--- src/rtl/mcio_pkg.sv ---
// mcio_pkg: shared definitions for the multicore I/O arbiter.
//   - State encoding of the ownership FSM (INPUT=0, WAIT=1, DISPLAY=2, COMPLETE=3).
//   - Bit replicated across the display bus once every core has been served.
package mcio_pkg;

    localparam logic [1:0] ST_INPUT    = 2'd0;
    localparam logic [1:0] ST_WAIT     = 2'd1;
    localparam logic [1:0] ST_DISPLAY  = 2'd2;
    localparam logic [1:0] ST_COMPLETE = 2'd3;

    typedef enum logic [1:0] {
        S_INPUT    = ST_INPUT,
        S_WAIT     = ST_WAIT,
        S_DISPLAY  = ST_DISPLAY,
        S_COMPLETE = ST_COMPLETE
    } mcio_state_t;

    // The COMPLETE display pattern is this bit replicated DISP_W times (all ones).
    localparam logic COMPLETE_DISP_BIT = 1'b1;

endpackage

--- src/rtl/mcio_debounce.sv ---
// mcio_debounce: single-bit debouncer.
//   The output follows the input only after the input has differed from the
//   output for DEB_CYCLES consecutive clocks; shorter glitches are dropped.
// Ports:
//   Clock_pin  in   system clock
//   Reset_pin  in   synchronous active-high reset (output and counter cleared)
//   din        in   synchronised raw bit
//   dout       out  debounced bit (registered)
module mcio_debounce #(
    parameter int DEB_CYCLES = 16
) (
    input  logic Clock_pin,
    input  logic Reset_pin,
    input  logic din,
    output logic dout
);

    localparam int CNT_W = $clog2(DEB_CYCLES + 1);

    logic [CNT_W-1:0] cnt;

    always_ff @(posedge Clock_pin) begin
        if (Reset_pin) begin
            dout <= 1'b0;
            cnt  <= '0;
        end else if (din == dout) begin
            // Any return to the current level restarts the stability window.
            cnt <= '0;
        end else if (cnt == CNT_W'(DEB_CYCLES - 1)) begin
            dout <= din;
            cnt  <= '0;
        end else begin
            cnt <= cnt + CNT_W'(1);
        end
    end

endmodule

--- src/rtl/multicore_io_arbiter.sv ---
// multicore_io_arbiter: switch/display arbiter for an N-core RISC621 system.
//   While cores compute, the synchronised switches are broadcast to every core.
//   Once every core reports Done, switches and display are handed to one core
//   at a time; the owner advances after OPS_PER_CORE releases of the step
//   button (SW bit0). After the last core, the block parks in COMPLETE.
// Configuration macro:
//   MCIO_DEBOUNCE_EN  - when defined, synchronised SW bit0 is debounced over
//                       DEB_CYCLES clocks before edge detection and use.
// Ports:
//   Clock_pin    in   system clock
//   Reset_pin    in   synchronous active-high reset
//   SW_pin       in   raw switches, bit0 = step button
//   core_done    in   Done flag per core
//   core_disp    in   display bus per core, core i at [i*DISP_W +: DISP_W]
//   core_sw      out  switch bus per core, same packing (registered)
//   Display_pin  out  LED output (registered)
//   sel_core     out  index of the current display owner
//   all_done     out  high while in COMPLETE (registered)
//   state_dbg    out  current FSM state encoding (mcio_pkg ST_*)
module multicore_io_arbiter
    import mcio_pkg::*;
#(
    parameter int NUM_CORES    = 4,
    parameter int IDX_W        = 2,
    parameter int SW_W         = 5,
    parameter int DISP_W       = 8,
    parameter int OPS_PER_CORE = 5,
    parameter int DEB_CYCLES   = 16
) (
    input  logic                        Clock_pin,
    input  logic                        Reset_pin,
    input  logic [SW_W-1:0]             SW_pin,
    input  logic [NUM_CORES-1:0]        core_done,
    input  logic [NUM_CORES*DISP_W-1:0] core_disp,
    output logic [NUM_CORES*SW_W-1:0]   core_sw,
    output logic [DISP_W-1:0]           Display_pin,
    output logic [IDX_W-1:0]            sel_core,
    output logic                        all_done,
    output logic [1:0]                  state_dbg
);

    localparam int OPS_W = $clog2(OPS_PER_CORE + 1);

    if (NUM_CORES < 2 || OPS_PER_CORE < 1 || DEB_CYCLES < 1 ||
        (1 << IDX_W) < NUM_CORES) begin : g_bad_param
        $error("multicore_io_arbiter: illegal parameter combination");
    end

    logic [SW_W-1:0]  sw_m;       // first synchroniser stage
    logic [SW_W-1:0]  sw_r;       // second synchroniser stage
    logic [SW_W-1:0]  sw_s;       // synchronised (and optionally debounced) switches
    logic             sw0_prev;   // sw_s[0] one clock ago
    logic             step;
    logic             done_all;
    logic             done_any;
    logic [OPS_W-1:0] ops_cnt;
    mcio_state_t      state;

    always_ff @(posedge Clock_pin) begin
        if (Reset_pin) begin
            sw_m     <= '0;
            sw_r     <= '0;
            sw0_prev <= 1'b0;
        end else begin
            sw_m     <= SW_pin;
            sw_r     <= sw_m;
            sw0_prev <= sw_s[0];
        end
    end

`ifdef MCIO_DEBOUNCE_EN
    logic sw0_db;

    mcio_debounce #(
        .DEB_CYCLES (DEB_CYCLES)
    ) u_debounce (
        .Clock_pin (Clock_pin),
        .Reset_pin (Reset_pin),
        .din       (sw_r[0]),
        .dout      (sw0_db)
    );

    // Only the step button bounces; the level switches pass straight through.
    assign sw_s = {sw_r[SW_W-1:1], sw0_db};
`else
    assign sw_s = sw_r;
`endif

    // Step fires on the button release (falling edge), one clock wide.
    assign step     = sw0_prev & ~sw_s[0];
    assign done_all = &core_done;
    assign done_any = |core_done;

    assign state_dbg = state;

    always_ff @(posedge Clock_pin) begin
        if (Reset_pin) begin
            state       <= S_INPUT;
            sel_core    <= '0;
            ops_cnt     <= OPS_W'(OPS_PER_CORE);
            core_sw     <= '0;
            Display_pin <= '0;
            all_done    <= 1'b0;
        end else begin
            all_done <= (state == S_COMPLETE);
            case (state)
                S_INPUT: begin
                    for (int i = 0; i < NUM_CORES; i++) begin
                        core_sw[i*SW_W +: SW_W] <= sw_s;
                    end
                    Display_pin <= core_disp[DISP_W-1:0];
                    if (done_all) begin
                        state <= S_DISPLAY;
                    end else if (done_any) begin
                        state <= S_WAIT;
                    end
                end
                S_WAIT: begin
                    // Outputs hold; the step button is ignored here.
                    if (done_all) begin
                        state <= S_DISPLAY;
                    end else if (!done_any) begin
                        state <= S_INPUT;
                    end
                end
                S_DISPLAY: begin
                    core_sw[int'(sel_core)*SW_W +: SW_W] <= sw_s;
                    Display_pin <= core_disp[int'(sel_core)*DISP_W +: DISP_W];
                    if (!done_all) begin
                        // A core restarted: abandon the hand-off, a coincident step is lost.
                        state    <= S_INPUT;
                        sel_core <= '0;
                        ops_cnt  <= OPS_W'(OPS_PER_CORE);
                    end else if (step) begin
                        if (ops_cnt > OPS_W'(1)) begin
                            ops_cnt <= ops_cnt - OPS_W'(1);
                        end else begin
                            ops_cnt <= OPS_W'(OPS_PER_CORE);
                            if (int'(sel_core) < NUM_CORES - 1) begin
                                sel_core <= sel_core + IDX_W'(1);
                            end else begin
                                state <= S_COMPLETE;
                            end
                        end
                    end
                end
                S_COMPLETE: begin
                    core_sw     <= '0;
                    Display_pin <= {DISP_W{COMPLETE_DISP_BIT}};
                end
                default: begin
                    state <= S_INPUT;
                end
            endcase
        end
    end

endmodule
--- config.mk ---
export PLATFORM = asap7
export DESIGN_NAME = multicore_io_arbiter
export DESIGN_NICKNAME = d
export VERILOG_FILES = /design/src/rtl/mcio_pkg.sv /design/src/rtl/mcio_debounce.sv /design/src/rtl/multicore_io_arbiter.sv
export SDC_FILE = /design/constraint.sdc
export NUM_CORES = 1
export LEC_CHECK = 0
export BUFFER_PORTS_ARGS = -buffer_cell BUFx4_ASAP7_75t_R
export CAP_MARGIN = 20
export CORE_MARGIN = 1
export CORE_UTILIZATION = 54
export CORNER = WC
export CTS_CLUSTER_SIZE = 28
export DETAILED_ROUTE_END_ITERATION = 16
export PLACE_DENSITY = 0.79
export SLEW_MARGIN = 20
export SYNTH_ARGS = -nofsm -noshare
export SYNTH_HDL_FRONTEND = slang
export SYNTH_SLANG_ARGS = --single-unit
--- constraint.sdc ---
# times in ps, capacitances in fF
create_clock -name Clock_pin -period 370 [get_ports Clock_pin]
set_input_delay 74 -clock Clock_pin [delete_from_list [all_inputs] [get_ports Clock_pin]]
set_output_delay 74 -clock Clock_pin [all_outputs]
set_load 1 [all_outputs]
--- asap7_excerpts/config.mk ---
# From asap7/config.mk (excerpt)
# The design's config.mk overrides what is set with ?=.
export DONT_USE_CELLS          = *x1p*_ASAP7* *xp*_ASAP7*
export DONT_USE_CELLS          += SDF* ICG*
export MIN_ROUTING_LAYER       ?= M2
export MIN_CLK_ROUTING_LAYER   ?= M4
export MAX_ROUTING_LAYER       ?= M7
--- asap7_excerpts/tech.lef ---
# From asap7/lef/asap7_tech_1x_201209.lef (excerpt)
LAYER M2
  TYPE ROUTING ;
  DIRECTION HORIZONTAL ;
  WIDTH 0.018 ;
  PITCH 0.045 0.036 ;
END M2
LAYER M3
  TYPE ROUTING ;
  DIRECTION VERTICAL ;
  PITCH 0.036 ;
  WIDTH 0.018 ;
END M3
LAYER M4
  TYPE ROUTING ;
  DIRECTION HORIZONTAL ;
  PITCH 0.048 ;
  WIDTH 0.024 ;
END M4
LAYER M5
  TYPE ROUTING ;
  DIRECTION VERTICAL ;
  PITCH 0.048 ;
  WIDTH 0.024 ;
END M5
LAYER M6
  TYPE ROUTING ;
  DIRECTION HORIZONTAL ;
  PITCH 0.064 ;
  WIDTH 0.032 ;
END M6
LAYER M7
  TYPE ROUTING ;
  DIRECTION VERTICAL ;
  PITCH 0.064 ;
  WIDTH 0.032 ;
  TYPE ROUTING ;
  DIRECTION VERTICAL ;
END M7
# From asap7/lef/asap7sc7p5t_28_R_1x_220121a.lef (excerpt)
SITE asap7sc7p5t
  CLASS CORE ;
  SIZE 0.054 BY 0.270 ;
END asap7sc7p5t
--- asap7_excerpts/setRC.tcl ---
# From asap7/setRC.tcl (excerpt)
# kohm/um and fF/um, for estimates until the routed wires are extracted.
set_layer_rc -layer M2 -resistance 4.62311E-02 -capacitance 1.84542E-01
set_layer_rc -layer M3 -resistance 3.63251E-02 -capacitance 1.53955E-01
set_layer_rc -layer M4 -resistance 2.03083E-02 -capacitance 1.89434E-01
set_layer_rc -layer M5 -resistance 1.93005E-02 -capacitance 1.71593E-01
set_layer_rc -layer M6 -resistance 1.18619E-02 -capacitance 1.76146E-01
set_layer_rc -layer M7 -resistance 1.25311E-02 -capacitance 1.47030E-01
set_wire_rc -signal -resistance 3.23151E-02 -capacitance 1.73323E-01
set_wire_rc -clock -resistance 5.13971E-02 -capacitance 1.44549E-01
--- asap7_excerpts/cells.lib ---
/* An excerpt, not the whole library; the values are those that the flow read. Cells: for some kinds
   of gate, the type with the most instances after synthesis of the first run. Some cells of the
   worst setup path after layout of the first run are included. Some of that path's arcs have their
   delay table, with only the index points near the path's slews and loads. All files have the units
   and conditions of the first. Other cells, attributes and tables are omitted. */
/* asap7/lib/NLDM/asap7sc7p5t_INVBUF_RVT_SS_nldm_220122.lib.gz */
library (asap7sc7p5t_INVBUF_RVT_SS_nldm_211120) {
  delay_model : table_lookup;
  capacitive_load_unit (1,ff);
  leakage_power_unit : "1pW";
  time_unit : "1ps";
  voltage_unit : "1V";
  input_threshold_pct_fall : 50;
  input_threshold_pct_rise : 50;
  nom_temperature : 100;
  nom_voltage : 0.63;
  output_threshold_pct_fall : 50;
  output_threshold_pct_rise : 50;
  slew_lower_threshold_pct_fall : 10;
  slew_lower_threshold_pct_rise : 10;
  slew_upper_threshold_pct_fall : 90;
  slew_upper_threshold_pct_rise : 90;
  operating_conditions (PVT_0P63V_100C) {
    process : 1;
    temperature : 100;
    voltage : 0.63;
  }
  lu_table_template (delay_template_7x7_x1) {
    variable_1 : input_net_transition;
    variable_2 : total_output_net_capacitance;
  }
  cell (BUFx4_ASAP7_75t_R) {
    area : 0.10206;
    pin (Y) {
      direction : output;
      function : "A";
      max_capacitance : 184.32;
      timing () {
        related_pin : "A";
        timing_sense : positive_unate;
        timing_type : combinational;
        cell_rise (delay_template_7x7_x1) {
          index_1 ("40, 80");
          index_2 ("2.88, 5.76");
          values ( \
            "46.5593, 52.5005", \
            "59.8078, 65.8752" \
          );
        }
      }
    }
    pin (A) {
      direction : input;
      capacitance : 0.511385;
    }
  }
  cell (INVx1_ASAP7_75t_R) {
    area : 0.04374;
    leakage_power () {
      value : 707.158;
    }
    pin (Y) {
      direction : output;
      function : "!A";
      max_capacitance : 46.08;
    }
    pin (A) {
      direction : input;
      capacitance : 0.578766;
    }
  }
  cell (INVx3_ASAP7_75t_R) {
    area : 0.0729;
    pin (Y) {
      direction : output;
      function : "!A";
      max_capacitance : 92.16;
      timing () {
        related_pin : "A";
        timing_sense : negative_unate;
        timing_type : combinational;
        cell_rise (delay_template_7x7_x1) {
          index_1 ("20, 40, 80");
          index_2 ("5.76, 11.52");
          values ( \
            "22.6516, 35.0887", \
            "30.0672, 42.6919", \
            "40.5314, 56.9898" \
          );
        }
      }
    }
    pin (A) {
      direction : input;
      capacitance : 1.64217;
    }
  }
}
/* asap7/lib/NLDM/asap7sc7p5t_SEQ_RVT_SS_nldm_220123.lib */
library (asap7sc7p5t_SEQ_RVT_SS_nldm_220123) {
  lu_table_template (delay_template_7x7) {
    variable_1 : input_net_transition;
    variable_2 : total_output_net_capacitance;
  }
  cell (DFFHQNx1_ASAP7_75t_R) {
    area : 0.2916;
    leakage_power () {
      value : 3148.24;
    }
    pin (QN) {
      direction : output;
      function : "IQN";
      max_capacitance : 46.08;
    }
    pin (CLK) {
      direction : input;
      capacitance : 0.446638;
    }
    pin (D) {
      direction : input;
      capacitance : 0.524726;
    }
    ff (IQN,IQNN) {
      clocked_on : "CLK";
      next_state : "!D";
    }
  }
  cell (DFFHQNx2_ASAP7_75t_R) {
    area : 0.30618;
    pin (QN) {
      direction : output;
      function : "IQN";
      max_capacitance : 92.16;
      timing () {
        related_pin : "CLK";
        timing_sense : non_unate;
        timing_type : rising_edge;
        cell_fall (delay_template_7x7) {
          index_1 ("40, 80, 160");
          index_2 ("1.44, 2.88");
          values ( \
            "99.9071, 109.42", \
            "110.589, 120.094", \
            "125.558, 135.071" \
          );
        }
      }
    }
    pin (CLK) {
      direction : input;
      capacitance : 0.44817;
    }
    pin (D) {
      direction : input;
      capacitance : 0.52508;
    }
    ff (IQN,IQNN) {
      clocked_on : "CLK";
      next_state : "!D";
    }
  }
}
/* asap7/lib/NLDM/asap7sc7p5t_SIMPLE_RVT_SS_nldm_211120.lib.gz */
library (asap7sc7p5t_SIMPLE_RVT_SS_nldm_211120) {
  cell (AND2x2_ASAP7_75t_R) {
    area : 0.08748;
    leakage_power () {
      value : 2258.46;
    }
    pin (Y) {
      direction : output;
      function : "(A * B)";
      max_capacitance : 92.16;
    }
    pin (A) {
      direction : input;
      capacitance : 0.447496;
    }
    pin (B) {
      direction : input;
      capacitance : 0.490388;
    }
  }
}
== Cells and area after synthesis of the first run, for the excerpt's cell types ==
{| class="wikitable"
|+ Cells by type
! library cell !! number !! area (um^2)
|-
| DFFHQNx1 || 47 || 13.705
|-
| INVx1 || 35 || 1.531
|-
| AND2x2 || 34 || 2.974
|-
| INVx3 || 2 || 0.146
|-
| other types (29) || 188 || 19.406
|-
| all cells || 306 || 37.762
|}

== Worst setup path after layout of the first run, arc by arc ==
Extracted parasitics: loads include the wires, and delays are computed at the effective capacitance, not at the whole load.

* Path type: flip-flop to output port
* Launch clock arrival: 84.6 ps

{| class="wikitable"
|+ Arc by arc
! library cell !! arc !! transitions !! wire delay to the input (ps) !! input transition (ps) !! fanout !! load (fF) !! arc delay (ps)
|-
| DFFHQNx2 || CLK to QN || rise to fall || 0.0 || 69.3 || 3 || 2.77 || 116.5
|-
| INVx3 || A to Y || fall to rise || 0.1 || 47.9 || 12 || 8.90 || 38.6
|-
| BUFx4 || A to Y || rise to rise || 2.2 || 54.9 || 1 || 1.14 || 47.9
|}

* Arrival: 290.0 ps
* Data required time: 296.0 ps
* Path slack: 6.0 ps

==> impl_metrics.env, run 1 <==
export IMPL_worstSetupPathType="reg2out"
export IMPL_power_internal_w=0.000179
export IMPL_power_density_nw_per_um2=5200
export IMPL_setup_viol=0
export IMPL_p_leak_nw=648
export IMPL_cts_tree="built"
export IMPL_die_y_um=10.4
export IMPL_num_rows=30
export IMPL_pre_cts_ws_ps=2.69
export IMPL_crit_required_ps=296
export IMPL_synthToLayoutAreaGrowth_pct=22.7
export IMPL_io_pins=76
export IMPL_utilization=0.688
export IMPL_grt_start_max_net_pins=19
export IMPL_nFillCells=370
export IMPL_drt_iter0_drc=107
export IMPL_ant_nets=0
export IMPL_drt_first_pass_iters=6
export IMPL_cpMaxStageDelayCell="DFFHQNx2"
export IMPL_whs_path_depth=2
export IMPL_core_area_um2=67.4
export IMPL_route_detailed_drc=0
export IMPL_postSynthCellCount=306
export IMPL_dp_cells=423
export IMPL_ys_ff_latch=47
export IMPL_globalplace_congestion=0.546
export IMPL_first_global_vias=2848
export IMPL_hp_class="in2reg"
export IMPL_hold_ws_ps=17.8
export IMPL_postCtsHoldBufs=0
export IMPL_drv_slew=0
export IMPL_synth_nets=349
export IMPL_seqPwrFrac=0.527
export IMPL_p_sw_frac=0.256
export IMPL_final_cell_mix="BUFx4 (75), DFFHQNx1 (46), INVx1 (35)"
export IMPL_fin_crit_sh=0.984
export IMPL_reg2reg_depth=6
export IMPL_cp_slowest_stage_delay_ps=116
export IMPL_finalHoldViolCount=0
export IMPL_rsz0062_at_grt="yes"
export IMPL_path_cells="INVx3 -> BUFx4"
export IMPL_htree_levels=2
export IMPL_nets=421
export IMPL_via_per_inst=6.63
export IMPL_regToRegSetupSlack_ps=10
export IMPL_vias=2909
export IMPL_syn_area_um2=37.8
export IMPL_syn_area_per_cell_um2=0.123
export IMPL_port_buffers=75
export IMPL_yosysSeqAreaShare=0.363
export IMPL_clock_tree_buffer_depth=2
export IMPL_antenna_cells_inserted=0
export IMPL_vdd_drop_max_mv=1.96
export IMPL_cts_root_buffer="BUFx2"
export IMPL_clock_sinks=47
export IMPL_crit_arrival_ps=290
export IMPL_path_max_fanout=12
export IMPL_combPwrFrac=0.203
export IMPL_period_minus_slack_ps=364
export IMPL_maxSlewHeadroom=0.617
export IMPL_ys_types=33
export IMPL_finalNonFillerCells=439
export IMPL_clock_skew_ps=8.67
export IMPL_wl_per_cell_um=1.74
export IMPL_yosysWarnings=1
export IMPL_grt_usage=0.0869
export IMPL_drive_above_1_share=0.478
export IMPL_layout_commonest_cell="BUFx4"
export IMPL_tightestPinTransition_ps=122
export IMPL_post_dp_hpwl_um=590
export IMPL_maxCapViolCount=0
export IMPL_clkLatencyLatePin_ps=85
export IMPL_start_kind="flop"
export IMPL_endpoint_kind="output pin"
export IMPL_clockPowerShare=0.270
export IMPL_cts_reportedPaths_clkPinSlew_ps=69
export IMPL_status="complete, no violations"
export IMPL_die_w_um=10.4
export IMPL_p_sw_w=0.0000617
export IMPL_routed_wl_um=763
export IMPL_design_die_area_um2=107
export IMPL_setup_slack_ps=6.04
export IMPL_grt_pass1_wl_mm=1.23
export IMPL_start_util=0.561
export IMPL_grt_ovfl_total=0
export IMPL_cts_buffers=5
export IMPL_fmax_mhz=2750
==> synth_stat cells <==
master / instances / area (um2)
OR2x2: 1 / 0.0875
DFFHQNx1: 47 / 13.7
AO33x2: 11 / 1.60
AND3x1: 7 / 0.612
AOI22x1: 1 / 0.146
BUFx4f: 2 / 0.233
OAI21x1: 3 / 0.350
OA33x2: 4 / 0.583
AND4x1: 6 / 0.612
AO32x1: 3 / 0.350
INVx1: 35 / 1.53
AND5x1: 1 / 0.117
NAND2x1: 20 / 1.75
OA211x2: 11 / 1.28
NOR2x1: 18 / 1.57
BUFx12f: 2 / 0.525
BUFx3: 9 / 0.787
INVx3: 2 / 0.146
AO31x2: 1 / 0.233
AO21x1: 29 / 2.54
AO221x1: 2 / 0.292
OA21x2: 3 / 0.306
AOI21x1: 1 / 0.117
AO22x1: 6 / 0.787
OR3x1: 15 / 1.31
OAI22x1: 1 / 0.146
BUFx6f: 8 / 1.17
NOR2x2: 1 / 0.146
INVx2: 6 / 0.350
OR4x1: 2 / 0.204
AND2x2: 34 / 2.97
BUFx2: 12 / 0.875
NAND3x1: 2 / 0.321
==> what timing repair did <==
action / in CTS / in global routing
pin swaps: 0 / 0
setup buffers: 2 / 7
gates resized for setup: 2 / 2
setup endpoints to repair: 3 / 7
==> final cells by class <==
| class | count | area [um2] | share of cell area |
|---|---|---|---|
| Clock buffer | 7 | 0.685 | 0.0148 |
| Clock inverter | 1 | 0.321 | 0.00692 |
| Sequential cell | 47 | 13.7 | 0.296 |
| Timing Repair Buffer | 98 | 9.37 | 0.202 |
| Inverter | 43 | 2.06 | 0.0444 |
| Multi-Input combinational cell | 183 | 18.4 | 0.398 |
| Tap cell | 60 | 1.75 | 0.0377 |
==> power by group through the flow <==
stage / Clock (W) / Sequential [W] / Combinational, W
2_1_floorplan: 0 / 0.000131 / 0.0000339
3_3_place_gp: 0 / 0.000132 / 0.0000478
3_5_place_dp: 0 / 0.000132 / 0.0000483
4_1_cts: 0.0000654 / 0.000127 / 0.0000484
5_1_grt: 0.0000688 / 0.000127 / 0.0000511
6_report: 0.0000651 / 0.000127 / 0.0000489
==> stage by stage <==
stage	TNS (ps)	total power, W	area [um2]
after detailed placement	0	0.000180	44.7
after global routing	-4.00	0.000247	46.3
after CTS	0	0.000241	45.9
final	0	0.000241	46.3
after global placement	0	0.000180	44.7
after floorplan	0	0.000165	37.8
==> kinds of logic after synthesis <==
| logic type | count (synthesis) | synth area share |
|---|---|---|
| compound gates | 76 | 0.231 |
| buf+inv | 76 | 0.149 |
| flops | 47 | 0.363 |
| simple gates | 107 | 0.257 |
==> flip-flops by register name (all words and copies together) (netlist names) <==
name and cells:
sw0_prev 1, state_dbg 2, ops_cnt 3, sw_m 5, Display_pin 8, sel_core 2, core_sw 20, sw_r 5
all_done 1
==> worst paths after layout <==
check	start	to
setup / recovery	state_dbg[0]	state_dbg[0]
hold / removal	SW_pin[2]	sw_m[2]
setup reg to reg	sel_core[1]	Display_pin[7]
hold reg to reg	sw_m[1]	sw_r[1]
==> worst max-delay path: cells and delay by family, from the launching register on <==
family / cells / cell delay, ps
DFF: 1 / 116
buffers and inverters: 2 / 87
==> routing by layer <==
layer	vias to the layer above	part of all wire	wire length, um	GRT usage
M1	1179	-	-	-
M2	1490	0.39	299	0.190
M3	197	0.47	360	0.176
M4	43	0.090	69	0.0268
M5	0	0.043	33	0.0302
M6	0	0	0	0
M7	-	0	0	0
Note: power is estimated with default switching activity, not from simulation.
==> inputs of run 2 (changes only) <==
--- a/config.mk
+++ b/config.mk
@@ -8,11 +8,11 @@
 export BUFFER_PORTS_ARGS = -buffer_cell BUFx4_ASAP7_75t_R
 export CAP_MARGIN = 20
 export CORE_MARGIN = 1
-export CORE_UTILIZATION = 54
+export CORE_UTILIZATION = 35
 export CORNER = WC
 export CTS_CLUSTER_SIZE = 28
 export DETAILED_ROUTE_END_ITERATION = 16
-export PLACE_DENSITY = 0.79
+export PLACE_DENSITY = 0.55
 export SLEW_MARGIN = 20
 export SYNTH_ARGS = -nofsm -noshare
 export SYNTH_HDL_FRONTEND = slang
==> run 2 against run 1 <==
Net effect:
- hold slack worse by 1.9 ps
- combinational power up 2%
- via count down 0.62%
- non-clock buffer count up 5
- critical endpoint is now state_dbg[1]
- largest power group unchanged
- highest routed layer unchanged
==> impl_metrics.env, run 2 (synthesis gave the netlist of run 1 again) <==
export IMPL_cts_buffers=5
export IMPL_final_area_um2=47.3
export IMPL_worstSetupPathType="reg2out"
export IMPL_ant_nets=0
export IMPL_num_rows=38
export IMPL_core_area_um2=106
export IMPL_cpMaxStageDelayCell="DFFHQNx1"
export IMPL_seqPwrFrac=0.525
export IMPL_cts_reportedPaths_clkPinSlew_ps=73
export IMPL_hp_class="in2reg"
export IMPL_grt_start_max_net_pins=18
export IMPL_period_minus_slack_ps=360
export IMPL_first_global_vias=2807
export IMPL_setup_viol=0
export IMPL_regToRegStartpoint="sel_core[1]"
export IMPL_top_regs="core_sw (20), Display_pin (8)"
export IMPL_crit_required_ps=296
export IMPL_endpoint_kind="output pin"
export IMPL_p_leak_nw=661
export IMPL_globalplace_congestion=0.530
export IMPL_fin_crit_sh=0.973
export IMPL_p_sw_frac=0.266
export IMPL_vdd_drop_max_mv=1.72
export IMPL_die_w_um=12.4
export IMPL_clockPowerShare=0.269
export IMPL_grt_ovfl_total=0
export IMPL_finalHoldViolCount=0
export IMPL_clock_sinks=47
export IMPL_path_max_fanout=12
export IMPL_start_kind="flop"
export IMPL_dp_cells=437
export IMPL_largest_reg_flops=20
export IMPL_synthToLayoutAreaGrowth_pct=25.3
export IMPL_routed_wl_um=852
export IMPL_drt_iter0_drc=71
export IMPL_maxCapViolCount=0
export IMPL_tightestPinTransition_ps=126
export IMPL_cp_slowest_stage_delay_ps=108
export IMPL_cts_tree="built"
export IMPL_drt_first_pass_iters=4
export IMPL_via_per_inst=6.28
export IMPL_min_delay_start="SW_pin[4]"
export IMPL_nets=426
export IMPL_largest_register="core_sw"
export IMPL_power_internal_w=0.000177
export IMPL_power_total_w=0.000242
export IMPL_crit_arrival_ps=286
export IMPL_io_pins=76
export IMPL_cts_root_buffer="BUFx2"
export IMPL_port_buffers=75
export IMPL_grt_usage=0.0682
export IMPL_die_y_um=12.4
export IMPL_utilization=0.447
export IMPL_power_density_nw_per_um2=5110
export IMPL_design_die_area_um2=153
export IMPL_grt_pass1_wl_mm=1.35
export IMPL_antenna_cells_inserted=0
export IMPL_path_cells="INVx3 -> BUFx4"
export IMPL_nFillCells=585
export IMPL_layout_commonest_cell="BUFx4"
export IMPL_drv_slew=0
export IMPL_clkLatencyLatePin_ps=87
export IMPL_vias=2891
export IMPL_wl_per_cell_um=1.85
export IMPL_dpl_cell_area_um2=45.1
export IMPL_htree_levels=2
export IMPL_fmax_mhz=2780
export IMPL_status="complete, no violations"
export IMPL_startpoint="state_dbg[1]"
export IMPL_combPwrFrac=0.206
export IMPL_route_detailed_drc=0
export IMPL_final_cell_mix="BUFx4 (75), DFFHQNx1 (46), INVx1 (35)"
export IMPL_post_dp_hpwl_um=643
export IMPL_start_util=0.357
export IMPL_clock_tree_buffer_depth=2
export IMPL_postCtsHoldBufs=0
export IMPL_p_sw_w=0.0000642
export IMPL_drive_above_1_share=0.490
export IMPL_finalNonFillerCells=460
export IMPL_clock_skew_ps=9.94
export IMPL_maxSlewHeadroom=0.605
-- run 2: cell types whose count changed in the layout (fill, tap and decap cells not counted) --
| cell | delta |
|---|---|
| INVx2 | +1 |
| NOR2x2 | +1 |
| INVx5 | +1 |
| BUFx6f | +1 |
| INVx3 | -1 |
| BUFx2 | +2 |
| AO21x2 | +1 |
| BUFx3 | +2 |
| NOR2x1 | -1 |
| BUFx4f | -1 |
| AO21x1 | -1 |
-- run 2: worst max-delay path, delay by kind of cell, from the launching register on --
kind,cells,cell delay (ps)
buf+inv,2,87
flops,1,108
-- run 2: area by class of cell --
| class | instances | area (um2) | share of cell area |
|---|---|---|---|
| flip-flops and latches | 47 | 13.7 | 0.290 |
| clock buffers | 6 | 0.569 | 0.0120 |
| well taps | 76 | 2.22 | 0.0468 |
| clock inverters | 2 | 0.423 | 0.00893 |
| repair buffers | 103 | 9.84 | 0.208 |
| multi-input cells | 183 | 18.5 | 0.391 |
| inverters | 43 | 2.04 | 0.0431 |
-- run 2: power by group through the flow --
| stage | Sequential (W) | Clock [W] | Combinational, W |
|---|---|---|---|
| after floorplan | 0.000131 | 0 | 0.0000339 |
| after global placement | 0.000132 | 0 | 0.0000487 |
| after detailed placement | 0.000132 | 0 | 0.0000488 |
| after CTS | 0.000127 | 0.0000667 | 0.0000499 |
| after global routing | 0.000127 | 0.0000698 | 0.0000525 |
| final | 0.000127 | 0.0000651 | 0.0000497 |
-- run 2: worst paths after layout --
path | depth (start not counted) | to | slack, ps
worst max register to register | 6 | core_sw[18] | 13
worst min-delay path | 2 | sw_m[4] | 16
worst min register to register | 1 | sw_r[3] | 70
worst max-delay path | 2 | state_dbg[1] | 10
-- run 2: layer usage --
layer	vias up	track usage	routed length (um)
M7	-	0	0
M6	0	0	0
M5	0	0.0166	28
M4	40	0.0216	72
M3	143	0.135	394
M2	1519	0.160	356
M1	1189	-	-
-- run 2: what timing repair did --
action,4_1_cts,5_1_grt
endpoints found under the setup margin,4,11
setup buffers,6,10
cloned,0,0
gates resized for setup,1,4
hold endpoints to repair,0,0
pin swaps,0,0
-- run 2: through the flow --
step | hold slack [ps] | TNS (ps) | worst slack (ps)
floorplan | 71.7 | 0 | 29.7
global placement | 72.1 | 0 | 21.9
detailed placement | 72.0 | 0 | 21.7
CTS | 11.6 | 0 | 0.773
global route | 6.52 | -0.918 | -0.918
finish | 15.9 | 0 | 9.90
